### config.mk
export PLATFORM = asap7
export DESIGN_NAME = sys_array_ctrl
export DESIGN_NICKNAME = d
export VERILOG_FILES = /design/src/rtl/sys_array_ctrl.sv
export SDC_FILE = /design/constraint.sdc
export NUM_CORES = 1
export LEC_CHECK = 0
export BUFFER_PORTS_ARGS = -buffer_cell BUFx2_ASAP7_75t_R
export CORE_ASPECT_RATIO = 0.7
export CORE_MARGIN = 1
export CORE_UTILIZATION = 40
export CORNER = TC
export CTS_CLUSTER_SIZE = 30
export DETAILED_ROUTE_END_ITERATION = 8
export PLACE_DENSITY = 0.68
export RECOVER_POWER = 100
export SYNTH_ARGS = -nofsm -noshare
export SYNTH_HDL_FRONTEND = slang
export SYNTH_SLANG_ARGS = --single-unit
### constraint.sdc
# times in ps, capacitances in fF
create_clock -name clk -period 760 [get_ports clk]
set_clock_uncertainty 20 [all_clocks]
set_input_delay 152 -clock clk [delete_from_list [all_inputs] [get_ports clk]]
set_output_delay 152 -clock clk [all_outputs]
set_load 10 [all_outputs]
### src/rtl/sys_array_ctrl.sv
// Control and address sequencer for a square systolic PE array: drives the shared
// enable/streamLength, feeder read addresses and the per-pass result write window.
module sys_array_ctrl #(
    parameter int SysDimension    = 16,
    parameter int InitialLantency = 45,
    parameter int DrainOffset     = 32,
    parameter int AddrWidth       = 12,
    parameter int CntWidth        = 20
) (
    input  logic                 clk,
    input  logic                 rst,
    input  logic                 start,
    input  logic                 abort,
    input  logic [8:0]           cfgStreamLength,
    input  logic [7:0]           cfgNumPasses,
    input  logic                 stall,
    output logic                 busy,
    output logic                 done,
    output logic                 cfgErr,
    output logic                 arrayEnable,
    output logic [8:0]           arrayStreamLength,
    output logic                 inRdEn,
    output logic [AddrWidth-1:0] inRdAddr,
    output logic                 resWrEn,
    output logic [AddrWidth-1:0] resWrAddr,
    output logic [7:0]           passIdx
);

    localparam logic [8:0]          MinLen   = 9'(SysDimension);
    // Fill latency minus the stream-length term, which is only known at CONFIG.
    localparam logic [CntWidth-1:0] FillBase =
        CntWidth'(2 * (SysDimension - 1) + InitialLantency + 1 + DrainOffset);
    localparam int                  WcWidth  = $clog2(SysDimension + 1);
    localparam logic [WcWidth-1:0]  WcLast   = WcWidth'(SysDimension - 1);

    typedef enum logic [1:0] {IDLE, CONFIG, RUN, DONE} state_t;

    state_t                state;
    logic                  cfg_cnt;
    logic [8:0]            len;
    logic [7:0]            passes;
    logic [CntWidth-1:0]   ecnt;
    logic [CntWidth-1:0]   total;
    logic [CntWidth-1:0]   win_start;
    logic [WcWidth-1:0]    wr_cnt;
    logic [7:0]            pass;
    logic [AddrWidth-1:0]  wr_addr;

    logic in_window;
    logic last_write;

    // Writes within a pass are consecutive enabled cycles, so only the window start is tracked.
    assign in_window  = (ecnt >= win_start);
    assign last_write = (wr_cnt == WcLast) && ((pass + 8'd1) == passes);

    // NOTE: every register here uses <= so all updates see the pre-edge values;
    // the later state <= DONE intentionally overrides the earlier state <= RUN.
    always_ff @(posedge clk) begin
        // NOTE: latched configuration is cleared on reset/abort too, so every
        // output (including arrayStreamLength) returns to zero.
        if (!rst || abort) begin
            state             <= IDLE;
            cfg_cnt           <= 1'b0;
            len               <= '0;
            passes            <= '0;
            ecnt              <= '0;
            total             <= '0;
            win_start         <= '0;
            wr_cnt            <= '0;
            pass              <= '0;
            wr_addr           <= '0;
            busy              <= 1'b0;
            done              <= 1'b0;
            cfgErr            <= 1'b0;
            arrayEnable       <= 1'b0;
            arrayStreamLength <= '0;
            inRdEn            <= 1'b0;
            inRdAddr          <= '0;
            resWrEn           <= 1'b0;
            resWrAddr         <= '0;
            passIdx           <= '0;
        end else begin
            done   <= 1'b0;
            cfgErr <= 1'b0;
            unique case (state)
                IDLE: begin
                    busy        <= 1'b0;
                    arrayEnable <= 1'b0;
                    inRdEn      <= 1'b0;
                    resWrEn     <= 1'b0;
                    if (start) begin
                        if (cfgStreamLength < MinLen || cfgNumPasses == 8'd0) begin
                            cfgErr <= 1'b1;
                        end else begin
                            len               <= cfgStreamLength;
                            passes            <= cfgNumPasses;
                            arrayStreamLength <= cfgStreamLength;
                            busy              <= 1'b1;
                            cfg_cnt           <= 1'b0;
                            ecnt              <= '0;
                            wr_cnt            <= '0;
                            pass              <= '0;
                            wr_addr           <= '0;
                            state             <= CONFIG;
                        end
                    end
                end
                CONFIG, RUN: begin
                    if (state == CONFIG && !cfg_cnt) begin
                        cfg_cnt   <= 1'b1;
                        win_start <= FillBase + CntWidth'(len);
                        total     <= CntWidth'(len) * CntWidth'(passes);
                    end else begin
                        // The CONFIG exit edge already issues the first enabled cycle.
                        state <= RUN;
                        if (stall) begin
                            arrayEnable <= 1'b0;
                            inRdEn      <= 1'b0;
                            resWrEn     <= 1'b0;
                        end else begin
                            arrayEnable <= 1'b1;
                            inRdEn      <= (ecnt < total);
                            inRdAddr    <= AddrWidth'(ecnt);
                            ecnt        <= ecnt + CntWidth'(1);
                            resWrEn     <= in_window;
                            if (in_window) begin
                                resWrAddr <= wr_addr;
                                passIdx   <= pass;
                                wr_addr   <= wr_addr + AddrWidth'(1);
                                if (wr_cnt == WcLast) begin
                                    wr_cnt    <= '0;
                                    pass      <= pass + 8'd1;
                                    win_start <= win_start + CntWidth'(len);
                                    if (last_write) begin
                                        state <= DONE;
                                    end
                                end else begin
                                    wr_cnt <= wr_cnt + WcWidth'(1);
                                end
                            end
                        end
                    end
                end
                DONE: begin
                    done        <= 1'b1;
                    busy        <= 1'b1;
                    arrayEnable <= 1'b0;
                    inRdEn      <= 1'b0;
                    resWrEn     <= 1'b0;
                    state       <= IDLE;
                end
                default: state <= IDLE;
            endcase
        end
    end

endmodule

Word-level counts from Yosys, hierarchy flattened
Cells that the tools add are included.
{"block": "word_totals", "ff_bits": 140, "latch_bits": 0, "mem_bits_rw": 0, "romBits": 0, "inputBits": 22, "output_inout_bits": 47, "elab_cells": 127, "memories": 0}
{"block": "classes", "n_addsub": 6, "mul": 1, "n_div": 0, "n_lt_le_gt_ge": 3, "eq_ne": 13, "n_shift": 0, "n_mux": 55, "bitwise_logic": 5, "n_reduce_logical": 25}
{"op": "two-way mux 20 bit", "count": 8}
{"op": "two-way mux 12 bit", "count": 5}
{"op": "two-way mux 8 bit", "count": 6}
{"op": "case mux 20 bit (2 select lines)", "count": 1}
{"op": "two-way mux 5 bit", "count": 6}
{"op": "case mux 12 bit (2 select lines)", "count": 1}
{"op": "adder 20 x 1 -> 20 bit (second input constant)", "count": 1}
{"op": "adder 20 x 9 -> 20 bit", "count": 1}
{"op": ">= comparator 20 bit", "count": 1}
{"op": "< comparator 20 x 17 -> 1 bit", "count": 1}
{"op": "multiplier 9 x 8 -> 17 bit", "count": 1}
{"op": "two-way mux 1 bit", "count": 17}
{"op": "case mux 8 bit (2 select lines)", "count": 1}
{"op": "inequality test 2 bit (second input constant)", "count": 7}
{"op": "adder 12 x 1 -> 12 bit (second input constant)", "count": 1}
{"op": "AND reduction 4 bit", "count": 3}
{"op": "adder 7 x 9 -> 10 bit (first input constant)", "count": 1}
{"op": "case mux 1 bit (2 select lines)", "count": 5}
{"op": "case mux 5 bit (2 select lines)", "count": 1}
{"op": "< comparator 9 x 5 -> 1 bit (second input constant)", "count": 1}
{"op": "AND reduction 3 bit", "count": 3}
{"op": "adder 8 x 1 -> 8 bit (second input constant)", "count": 1}
{"op": "== test 8 bit", "count": 1}
{"op": "zero test 8 bit", "count": 1}
{"op": "19 further kinds", "count": 33}

Longest topological paths before layout
Gate-level depths: netlist (run 1).
{"block": "depth", "word_depth": 9, "depth_mapped": 20, "depth_no_buf": 19}

Worst setup path before layout (run 1)
No wires, ideal clock.
{"block": "synth_timing", "path_type": "register -> register", "startpoint": "reg passes[6]", "endpoint": "reg total[16]", "arrival_ps": 704.3, "t_required_ps": 720.8, "setup_slack_ps": 16.5, "path_stages_with_launch": 19, "path_buffers": 1, "synth_period_minus_slack_ps": 743.5, "cell_sequence": "DFFHQNx1 BUFx2 NOR2x1 XNOR2x2 XNOR2x2 FAx1 INVx1 FAx1 INVx1 FAx1 OA211x2 AOI21x1 AOI221x1 OR4x1 OA211x2 OA211x2 MAJx2 OA211x2 AOI211x1"}
{"block": "synth_between", "elab_chain_len": 1}
{"element": "from (decl)", "line_no": "41", "text": "logic [7:0] passes;"}
{"element": "from (signal assigned)", "line_no": "96", "text": "passes <= cfgNumPasses;"}
{"element": "multiplier 9 x 8 -> 17 bit", "line_no": "112", "text": "total <= CntWidth'(len) * CntWidth'(passes);"}
{"element": "to (signal assigned)", "line_no": "112"}
{"element": "to (decl)", "line_no": "43", "text": "logic [CntWidth-1:0] total;"}
No other way between the ends.
A chain may end at the register's enable or synchronous reset.

Final worst setup path (run 1)
{"block": "layout_timing", "startpoint": "reg passes[2]", "endpoint": "reg total[16]"}
The elaborated chain is that of the path after synthesis.

==> results of run 1 <==
## final cells by class
cell class | instances | share of cell area
Tap cell | 114 | 0.0208
Timing Repair Buffer | 128 | 0.0644
Sequential cell | 140 | 0.256
Multi-Input combinational cell | 771 | 0.548
Clock inverter | 8 | 0.00796
Clock buffer | 24 | 0.0496
Inverter | 192 | 0.0527
## worst max-delay path, delay by kind of cell, from the launching register on
family	cells	cell delay (ps)
compound gates	7	208
fa+ha+maj	5	178
buf+inv	5	107
simple gates	3	103
flops	1	61
xor+xnor	1	28
## logic make-up (layout without fill, tap and decap cells)
logic type,after synthesis,count (layout),share of synthesized area
adder cells (fa/ha/maj),67,67,0.0849
flip-flops,140,140,0.289
AND/OR/NAND/NOR,362,362,0.229
XOR/XNOR,84,84,0.0954
AO/OA/AOI/OAI,258,258,0.209
buffers and inverters,254,352,0.0924
## per-stage QoR
stage	power, uW	utilization	std cells	hold WS [ps]
floorplan	284	-	1165	36.4
CTS	636	0.460	1365	45.0
global placement	295	0.432	1327	44.9
detailed placement	296	0.432	1327	44.6
finish	634	0.462	1377	43.6
global route	647	0.462	1377	47.3
## worst max path at each step
stage | from | to | cells past startpoint
finish | passes[2] | total[16] | 21
global route | len[4] | total[16] | 18
floorplan | passes[6] | total[16] | 18
global placement | passes[2] | total[16] | 18
detailed placement | passes[3] | total[16] | 18
CTS | len[2] | total[16] | 18
## cell usage after synthesis (4+ instances only)
cell / instances / area [sq um]
OR2x2: 35 / 3.06
XNOR2x2: 66 / 10.6
AND2x2: 47 / 4.11
OA21x2: 20 / 2.04
AO221x1: 6 / 0.875
MAJx2: 23 / 3.02
NOR2x1: 92 / 8.05
OR3x1: 39 / 3.41
AO32x1: 4 / 0.467
INVx1: 192 / 8.40
AO21x1: 66 / 5.77
OR5x1: 5 / 0.583
AND4x1: 14 / 1.43
BUFx2: 54 / 3.94
AO22x1: 9 / 1.18
AND3x1: 39 / 3.41
NAND2x1: 77 / 6.74
AOI21x1: 8 / 0.933
BUFx3: 7 / 0.612
OR4x1: 9 / 0.919
OAI21x1: 20 / 2.33
AOI22x1: 6 / 0.875
FAx1: 44 / 8.98
XOR2x2: 17 / 2.73
OA211x2: 100 / 11.7
DFFHQNx1: 140 / 40.8
## sequential cells by signal, indices dropped and copies added, names as in the netlist
| signal | count |
|---|---|
| arrayEnable | 1 |
| total | 17 |
| passes | 8 |
| pass | 8 |
| wr_addr | 12 |
| win_start | 20 |
| inRdEn | 1 |
| resWrAddr | 12 |
| passIdx | 8 |
| resWrEn | 1 |
| state | 2 |
| wr_cnt | 5 |
| done | 1 |
| busy | 1 |
| cfgErr | 1 |
| inRdAddr | 12 |
| cfg_cnt | 1 |
| ecnt | 20 |
| len | 9 |
## per-layer routing
| metal | track usage | vias to the layer above | part of all wire |
|---|---|---|---|
| M3 | 0.143 | 621 | 0.42 |
| M1 | - | 3923 | - |
| M4 | 0.0279 | 49 | 0.11 |
| M2 | 0.235 | 5578 | 0.45 |
| M7 | 0 | - | 0 |
| M5 | 0.0150 | 0 | 0.013 |
| M6 | 0 | 0 | 0 |
## power groups by stage
stage | Combinational, uW | Sequential (uW) | Clock, uW
2_1_floorplan | 51.3 | 232 | 0
5_1_grt | 64.8 | 228 | 354
4_1_cts | 61.6 | 228 | 346
3_5_place_dp | 61.2 | 234 | 0
6_report | 62.2 | 228 | 344
3_3_place_gp | 60.9 | 234 | 0
## timing repair
item                       4_1_cts  5_1_grt
pin swaps                        5        8
resized for setup                0        1
setup buffers                    6       12
setup endpoints to repair        1        2
==> qor.yml, run 1 <==
cp-end-kind: "flop"
worstSetupPathType: "flop to flop"
die_x_um: 24.5
avgViaCountPerCell: 7.39
ff2ff_path_depth: 21
clk_latency_ps: 83
dp_hpwl_mm: 2.34
critical_path.cell_chain: "BUFx6f > OR2x2 > OR3x1 > INVx1 > FAx1 > BUFx3 > XOR2x2 > FAx1 > INVx1 > FAx1 > INVx1 > FAx1 > OAI21x1 > AO221x1 > AOI221x1 > OR4x1 > OA211x2 > OA211x2 > MAJx2 > OA211x2 > AOI211x1"
design_area_sq_um: 159
crit_arrival_ps: 770
ys_ff_latch: 140
p_per_area_nw_per_um2: 3980
synth_warnings: 1
fin_nets: 1316
grt_max_degree: 48
maxCapViolCount: 0
netSwitchingFraction: 0.240
most-common-layout-cells: "INVx1 (192), DFFHQNx1 (139), OA211x2 (100)"
worst_slew_pin_slew_ps: 227
cp_slowest_cell: "DFFHQNx1"
cp_slowest_stage_delay_ps: 61
hold_end: "total[16]"
grt_pass1_vias: 8880
finalSetupViolations: 0
ir_drop_mv: 1.56
required_ps: 797
portBuffers: 68
hold_buffers: 0
netlist_area_sq_um: 141
wirelength_m2_mm: 1.37
cp_common_cell: "FAx1"
netlist_instances: 1165
htree_levels: 4
root_buffer: "BUFx8"
drc: 0
cts_buffers: 17
yosysSeqAreaShare: 0.289
p_leak_uw: 0.167
core_area_sq_um: 345
route.m4.wl_um: 334
max_freq_mhz: 1360
worstHoldPathCells: 1
wire_per_inst_um: 2.20
synthArstFlopShare: 0
drt_iter0_drc: 341
p_int_uw: 482
multiInputGateArea_sq_um: 87.5
r2r_end: "total[16]"
overflow: 0
synth.avg_cell_area_sq_um: 0.121
synth_nets: 1231
die-height_um: 17.7
clock_path_buffers: 2
track_usage: 0.0851
final_common_cell: "INVx1"
hp-class: "flop to flop"
std_cell_rows: 57
min_period_ps: 734
dp_slack_ps: 0.667
area_growth_pct: 12.8
start_util: 0.410
status: "finished clean"
io_pins: 69
ant_nets: 0
placed_area_sq_um: 149
drive_gt1_frac: 0.381
switchingPower_uw: 152
seq_area_sq_um: 40.8
m3_length_mm: 1.28
worstPathMaxFanout: 9
clock_sinks: 140
synth_ff_type: "DFFHQNx1"
grt_pass1_wl_mm: 4.73
finalWorstSetupSlack_ps: 26.2
slew_headroom: 0.290
nFillCells: 1661
timing.final.crit_share: 0.965
num_antenna_cells: 0
wl_mm: 3.03
clkPwrFrac: 0.543
gp_congestion: 0.587
synthDistinctLibCells: 43
die_area_sq_um: 434
combPwrFrac: 0.098
startpoint_type: "flop"
clkTransAtPathRegs_ps: 13
p_seq_frac: 0.359
vias: 10171
dr.pass1.iters: 4
r2r-start: "passes[2]"
setup_tns_ps: 0
hp-start: "total[16]"
cts_tree: "built"
hold_viol_final: 0
slew_violations: 0
reg2reg_slack_ps: 26
No activity file was read; power rests on OpenSTA's default activity.
==> inputs of run 2 (changes only) <==
--- a/config.mk
+++ b/config.mk
@@ -5,14 +5,14 @@
 export SDC_FILE = /design/constraint.sdc
 export NUM_CORES = 1
 export LEC_CHECK = 0
-export BUFFER_PORTS_ARGS = -buffer_cell BUFx2_ASAP7_75t_R
+export BUFFER_PORTS_ARGS = -buffer_cell BUFx4_ASAP7_75t_R
 export CORE_ASPECT_RATIO = 0.7
 export CORE_MARGIN = 1
-export CORE_UTILIZATION = 40
+export CORE_UTILIZATION = 32
 export CORNER = TC
 export CTS_CLUSTER_SIZE = 30
 export DETAILED_ROUTE_END_ITERATION = 8
-export PLACE_DENSITY = 0.68
+export PLACE_DENSITY = 0.57
 export RECOVER_POWER = 100
 export SYNTH_ARGS = -nofsm -noshare
 export SYNTH_HDL_FRONTEND = slang
==> constraint.sdc (replaced) <==
# times in ps, capacitances in fF
create_clock -name clk -period 895 [get_ports clk]
set_clock_uncertainty 20 [all_clocks]
set_input_delay 179 -clock clk [delete_from_list [all_inputs] [get_ports clk]]
set_output_delay 179 -clock clk [all_outputs]
set_load 10 [all_outputs]
==> qor.yml, run 2 (synthesized netlist as in run 1, its figures left out) <==
vias: 9942  # -2.3%
std_cell_rows: 64  # +12%
cts_buffers: 17  # unchanged
min_period_ps: 830  # +96.2 ps
drive_gt1_frac: 0.354  # -0.0263
start_util: 0.327  # -0.0834
worstPathMaxFanout: 12  # +3
slew_violations: 0  # unchanged
clock_sinks: 140  # unchanged
grt_pass1_wl_mm: 4.82  # +2.1%
seq_area_sq_um: 40.8  # about the same
reg_top3: "ecnt x20, win_start x20, total x17"
finalWorstSetupSlack_ps: 65.0  # +38.8 ps
cp_common_cell: "FAx1"
clk_latency_ps: 82  # about the same
num_antenna_cells: 0  # unchanged
critical_path.cell_chain: "NOR2x1 > FAx1 > INVx1 > FAx1 > INVx1 > FAx1 > INVx1 > FAx1 > AOI22x1 > AO221x1 > AOI221x1 > OR4x1 > OA211x2 > OA211x2 > MAJx2 > OA211x2 > AOI211x1"
multiInputGateArea_sq_um: 87.5  # unchanged
area_growth_pct: 9.31
reg2reg_slack_ps: 65  # +39 ps
required_ps: 933  # +136 ps
gp_congestion: 0.582  # -0.77%
ctsResizeCount: 0  # unchanged
final_common_cell: "INVx1"
cp-end-kind: "flop"
grt_max_degree: 63  # +31%
root_buffer: "BUFx8"
fin_nets: 1268  # -3.6%
die_x_um: 27.1  # +11%
most-common-layout-cells: "INVx1 (192), DFFHQNx1 (140), OA211x2 (100)"
timing.final.crit_share: 0.927  # -0.0381
design_area_sq_um: 155  # -3.1%
wl_mm: 3.11  # +2.6%
worst_slew_pin_slew_ps: 235  # +7.32 ps
die_area_sq_um: 531  # +22%
nFillCells: 2034  # +22%
hp-class: "flop to flop"
worstSetupPathType: "flop to flop"
htree_levels: 4  # unchanged
cp_slowest_stage_delay_ps: 141  # +81 ps
ant_nets: 0  # unchanged
status: "finished clean"
die-height_um: 19.6  # +10%
core_area_sq_um: 433  # +26%
hold_viol_final: 0  # unchanged
overflow: 0  # unchanged
ir_drop_mv: 1.50  # -4.1%
p_total_uw: 502  # -21%
wire_per_inst_um: 2.32  # +5.4%
p_per_area_nw_per_um2: 3250  # -18%
track_usage: 0.0714  # -0.0138
avgViaCountPerCell: 7.41  # +0.37%
crit_arrival_ps: 868  # +97 ps
maxCapViolCount: 0  # unchanged
io_pins: 69  # unchanged
drt_iter0_drc: 316  # -7.3%
placed_area_sq_um: 148  # -0.31%
dp_hpwl_mm: 2.38  # +1.9%
startpoint_type: "flop"
cts_setup_buffers: 0  # -6
dp_slack_ps: 81.0  # +80.3 ps
crit_family: "adder cells"
drc: 0  # unchanged
grt_pass1_vias: 8797  # -0.93%
dr.pass1.iters: 4  # unchanged
hold_buffers: 0  # unchanged
cp_slowest_cell: "FAx1"
clkTransAtPathRegs_ps: 12  # about the same
portBuffers: 68  # unchanged
cts_tree: "built"
p_leak_uw: 0.157  # -6.0%
slew_headroom: 0.267  # -0.0229
grt_setup_unrepaired: "false"
setup_tns_ps: 0  # unchanged
finalSetupViolations: 0  # unchanged
clock_path_buffers: 2  # unchanged
cp_num_buf_inv: 3  # -2
max_freq_mhz: 1200  # -12%
## run 2: changes by cell type in the layout (fill, tap and decap cells not counted), sizes merged
cell and change:
BUF -44, INV -4, CKINVDC -2
## run 2: worst reg2reg max path: stages, from the launching register on
cell	delay [ps]
DFFHQNx1	102
NOR2x1	44
FAx1	53
INVx1	20
FAx1	44
INVx1	20
FAx1	41
INVx1	20
FAx1	142
AOI22x1	46
AO221x1	39
AOI221x1	23
OR4x1	40
OA211x2	35
OA211x2	40
MAJx2	30
OA211x2	32
AOI211x1	17
## run 2: metrics by stage
step / hold slack [ps] / util / instances
floorplan: 36.4 / - / 1165
finish: 45.9 / 0.357 / 1341
global route: 48.3 / 0.357 / 1341
CTS: 46.8 / 0.360 / 1341
global placement: 45.9 / 0.343 / 1311
detailed placement: 46.1 / 0.343 / 1311
## run 2: routing by layer
layer | vias up | wire (um) | GRT usage
M4 | 61 | 243 | 0.0212
M2 | 5562 | 1520 | 0.198
M6 | 0 | 0 | 0
M5 | 0 | 45 | 0.0135
M3 | 494 | 1300 | 0.118
M1 | 3825 | - | -
M7 | - | 0 | 0
## run 2: area by class of cell
cell class	instances	area share
Tap cell	128	0.0241
Clock buffer	28	0.0479
Clock inverter	2	0.000943
Multi-Input combinational cell	771	0.566
Timing Repair Buffer	80	0.0428
Sequential cell	140	0.264
Inverter	192	0.0543
## run 2: power by group
group / total (uW) / internal, uW / switching, uW
Clock: 258 / 174 / 84.1
Combinational: 48.3 / 20.6 / 27.6
Sequential: 196 / 190 / 5.51
Total: 502 / 385 / 117
## run 2: final timing paths
path | startpoint | endpoint | cells past startpoint
setup reg to reg | passes[2] | total[16] | 17
hold / removal | resWrEn | resWrEn | 2
hold reg to reg | resWrEn | resWrEn | 2
setup / recovery | passes[2] | total[16] | 17
==> inputs of run 3 (changes only) <==
--- a/config.mk
+++ b/config.mk
@@ -6,13 +6,16 @@
 export NUM_CORES = 1
 export LEC_CHECK = 0
 export BUFFER_PORTS_ARGS = -buffer_cell BUFx4_ASAP7_75t_R
+export CAP_MARGIN = 20
+export CELL_PAD_IN_SITES_DETAIL_PLACEMENT = 1
+export CELL_PAD_IN_SITES_GLOBAL_PLACEMENT = 1
 export CORE_ASPECT_RATIO = 0.7
 export CORE_MARGIN = 1
 export CORE_UTILIZATION = 32
 export CORNER = TC
 export CTS_CLUSTER_SIZE = 30
 export DETAILED_ROUTE_END_ITERATION = 8
-export PLACE_DENSITY = 0.57
+export PLACE_DENSITY = 0.64
 export RECOVER_POWER = 100
 export SYNTH_ARGS = -nofsm -noshare
 export SYNTH_HDL_FRONTEND = slang
==> qor.yml, run 3 (synthesized netlist as in run 1, its figures left out) <==
status: "finished clean"
worst_slew_pin_slew_ps: 247  # +12.4 ps
ff2ff_path_depth: 18  # +1
start_util: 0.327  # unchanged
worstHoldPathCells: 1  # -1
netSwitchingFraction: 0.245  # +0.0114
hp-class: "flop to flop"
grt_pass1_wl_mm: 5.20  # +7.9%
root_buffer: "BUFx8"
drc: 0  # unchanged
avgViaCountPerCell: 7.53  # +1.6%
clkPwrFrac: 0.501  # -0.013
reg_top3: "ecnt x20, win_start x20, total x17"
hold_viol_final: 0  # unchanged
cp_common_cell: "FAx1"
die_x_um: 27.1  # unchanged
crit_family: "adder cells"
p_per_area_nw_per_um2: 3170  # -2.3%
vias: 10140  # +2.0%
p_seq_frac: 0.398  # +0.008
setup_tns_ps: 0  # unchanged
clk_latency_ps: 83  # about the same
cts_tree: "built"
p_int_uw: 370  # -3.8%
maxCapViolCount: 0  # unchanged
portBuffers: 68  # unchanged
cp.depth: 18  # +1
htree_levels: 4  # unchanged
worstPathMaxFanout: 7  # -5
final_common_cell: "INVx1"
ir_drop_mv: 1.64  # +9.3%
required_ps: 935  # +2 ps
ctsResizeCount: 0  # unchanged
crit_arrival_ps: 865  # -3 ps
cp_num_buf_inv: 4  # +1
critical_path.cell_chain: "BUFx2 > NOR2x1 > FAx1 > INVx1 > FAx1 > INVx1 > FAx1 > INVx1 > FAx1 > AOI22x1 > AO221x1 > AOI221x1 > OR4x1 > OA211x2 > OA211x2 > MAJx2 > OA211x2 > AOI211x1"
grt_max_degree: 50  # -21%
gp_congestion: 0.575  # -1.3%
hold_buffers: 0  # unchanged
clock_sinks: 140  # unchanged
area_growth_pct: 9.29  # about the same
startpoint_type: "flop"
grt_setup_unrepaired: "false"
cts_setup_buffers: 0  # unchanged
slew_headroom: 0.228  # -0.0387
finalSetupViolations: 0  # unchanged
track_usage: 0.0784  # +0.00706
grt_pass1_vias: 9343  # +6.2%
drt_iter0_drc: 272  # -14%
clock_path_buffers: 2  # unchanged
die-height_um: 19.6  # unchanged
timing.final.crit_share: 0.921  # -0.00610
cp_slowest_stage_delay_ps: 135  # -6 ps
switchingPower_uw: 120  # +2.5%
hold_slack_ps: 39.8  # -6.10 ps
die_area_sq_um: 531  # unchanged
ant_nets: 0  # unchanged
std_cell_rows: 64  # unchanged
min_period_ps: 825  # -5.46 ps
p_leak_uw: 0.157  # about the same
drive_gt1_frac: 0.357  # +0.00265
wl_mm: 3.41  # +9.7%
slew_violations: 0  # unchanged
most-common-layout-cells: "INVx1 (192), DFFHQNx1 (140), OA211x2 (100)"
overflow: 0  # unchanged
dp_hpwl_mm: 2.64  # +11%
num_antenna_cells: 0  # unchanged
io_pins: 69  # unchanged
cts_buffers: 17  # unchanged
combPwrFrac: 0.101  # +0.005
cp-end-kind: "flop"
max_freq_mhz: 1210  # +0.66%
clkTransAtPathRegs_ps: 13  # about the same
cp_slowest_cell: "FAx1"
fin_nets: 1273  # +0.39%
worstSetupPathType: "flop to flop"
core_area_sq_um: 433  # unchanged
dr.pass1.iters: 4  # unchanged
wire_per_inst_um: 2.54  # +9.3%
run 3: changes by cell type in the layout (fill, tap and decap cells not counted):
| cell | delta |
|---|---|
| BUFx2 | +2 |
| INVx5 | +1 |
| BUFx4 | +3 |
| BUFx10 | -2 |
| BUFx4f | +3 |
| BUFx3 | -1 |
| BUFx24 | -1 |
run 3: cell type report:
class / instances / area, sq um
fill: 2509 / 278
timing repair buffer: 85 / 7.06
inverter: 192 / 8.40
clock inverter: 3 / 0.248
clock buffer: 27 / 6.84
multi-input combinational: 771 / 87.5
sequential: 140 / 40.8
tap: 128 / 3.73
run 3: power by group through the flow:
stage | combinational [uW] | sequential [uW] | clock, uW
3_3_place_gp | 50.3 | 200 | 0
3_5_place_dp | 50.4 | 200 | 0
2_1_floorplan | 43.6 | 197 | 0
6_report | 49.7 | 195 | 246
5_1_grt | 52.3 | 195 | 255
4_1_cts | 50.6 | 195 | 248
run 3: final timing paths:
kind                                  end       from  slack (ps)
worst min register to register  total[16]  total[16]          40
worst max-delay path            total[16]  passes[3]          70
worst min-delay path            total[16]  total[16]          40
worst max register to register  total[16]  passes[3]          70
run 3: metrics by stage:
step	cell area [sq um]	std cells	setup WS [ps]	power, uW	utilization
6_report	155	1346	70.5	490	0.357
5_1_grt	155	1346	25.9	502	0.357
4_1_cts	156	1346	76.7	494	0.360
3_5_place_dp	149	1316	83.9	251	0.344
3_3_place_gp	149	1316	87.4	251	0.344
2_1_floorplan	141	1165	152	241	-
run 3: per-layer routing:
layer | share of wire | routed length, um | GRT usage
M5 | 0.016 | 55 | 0.0148
M4 | 0.066 | 224 | 0.0210
M3 | 0.43 | 1470 | 0.135
M6 | 0 | 0 | 0
M7 | 0 | 0 | 0
M2 | 0.49 | 1660 | 0.214
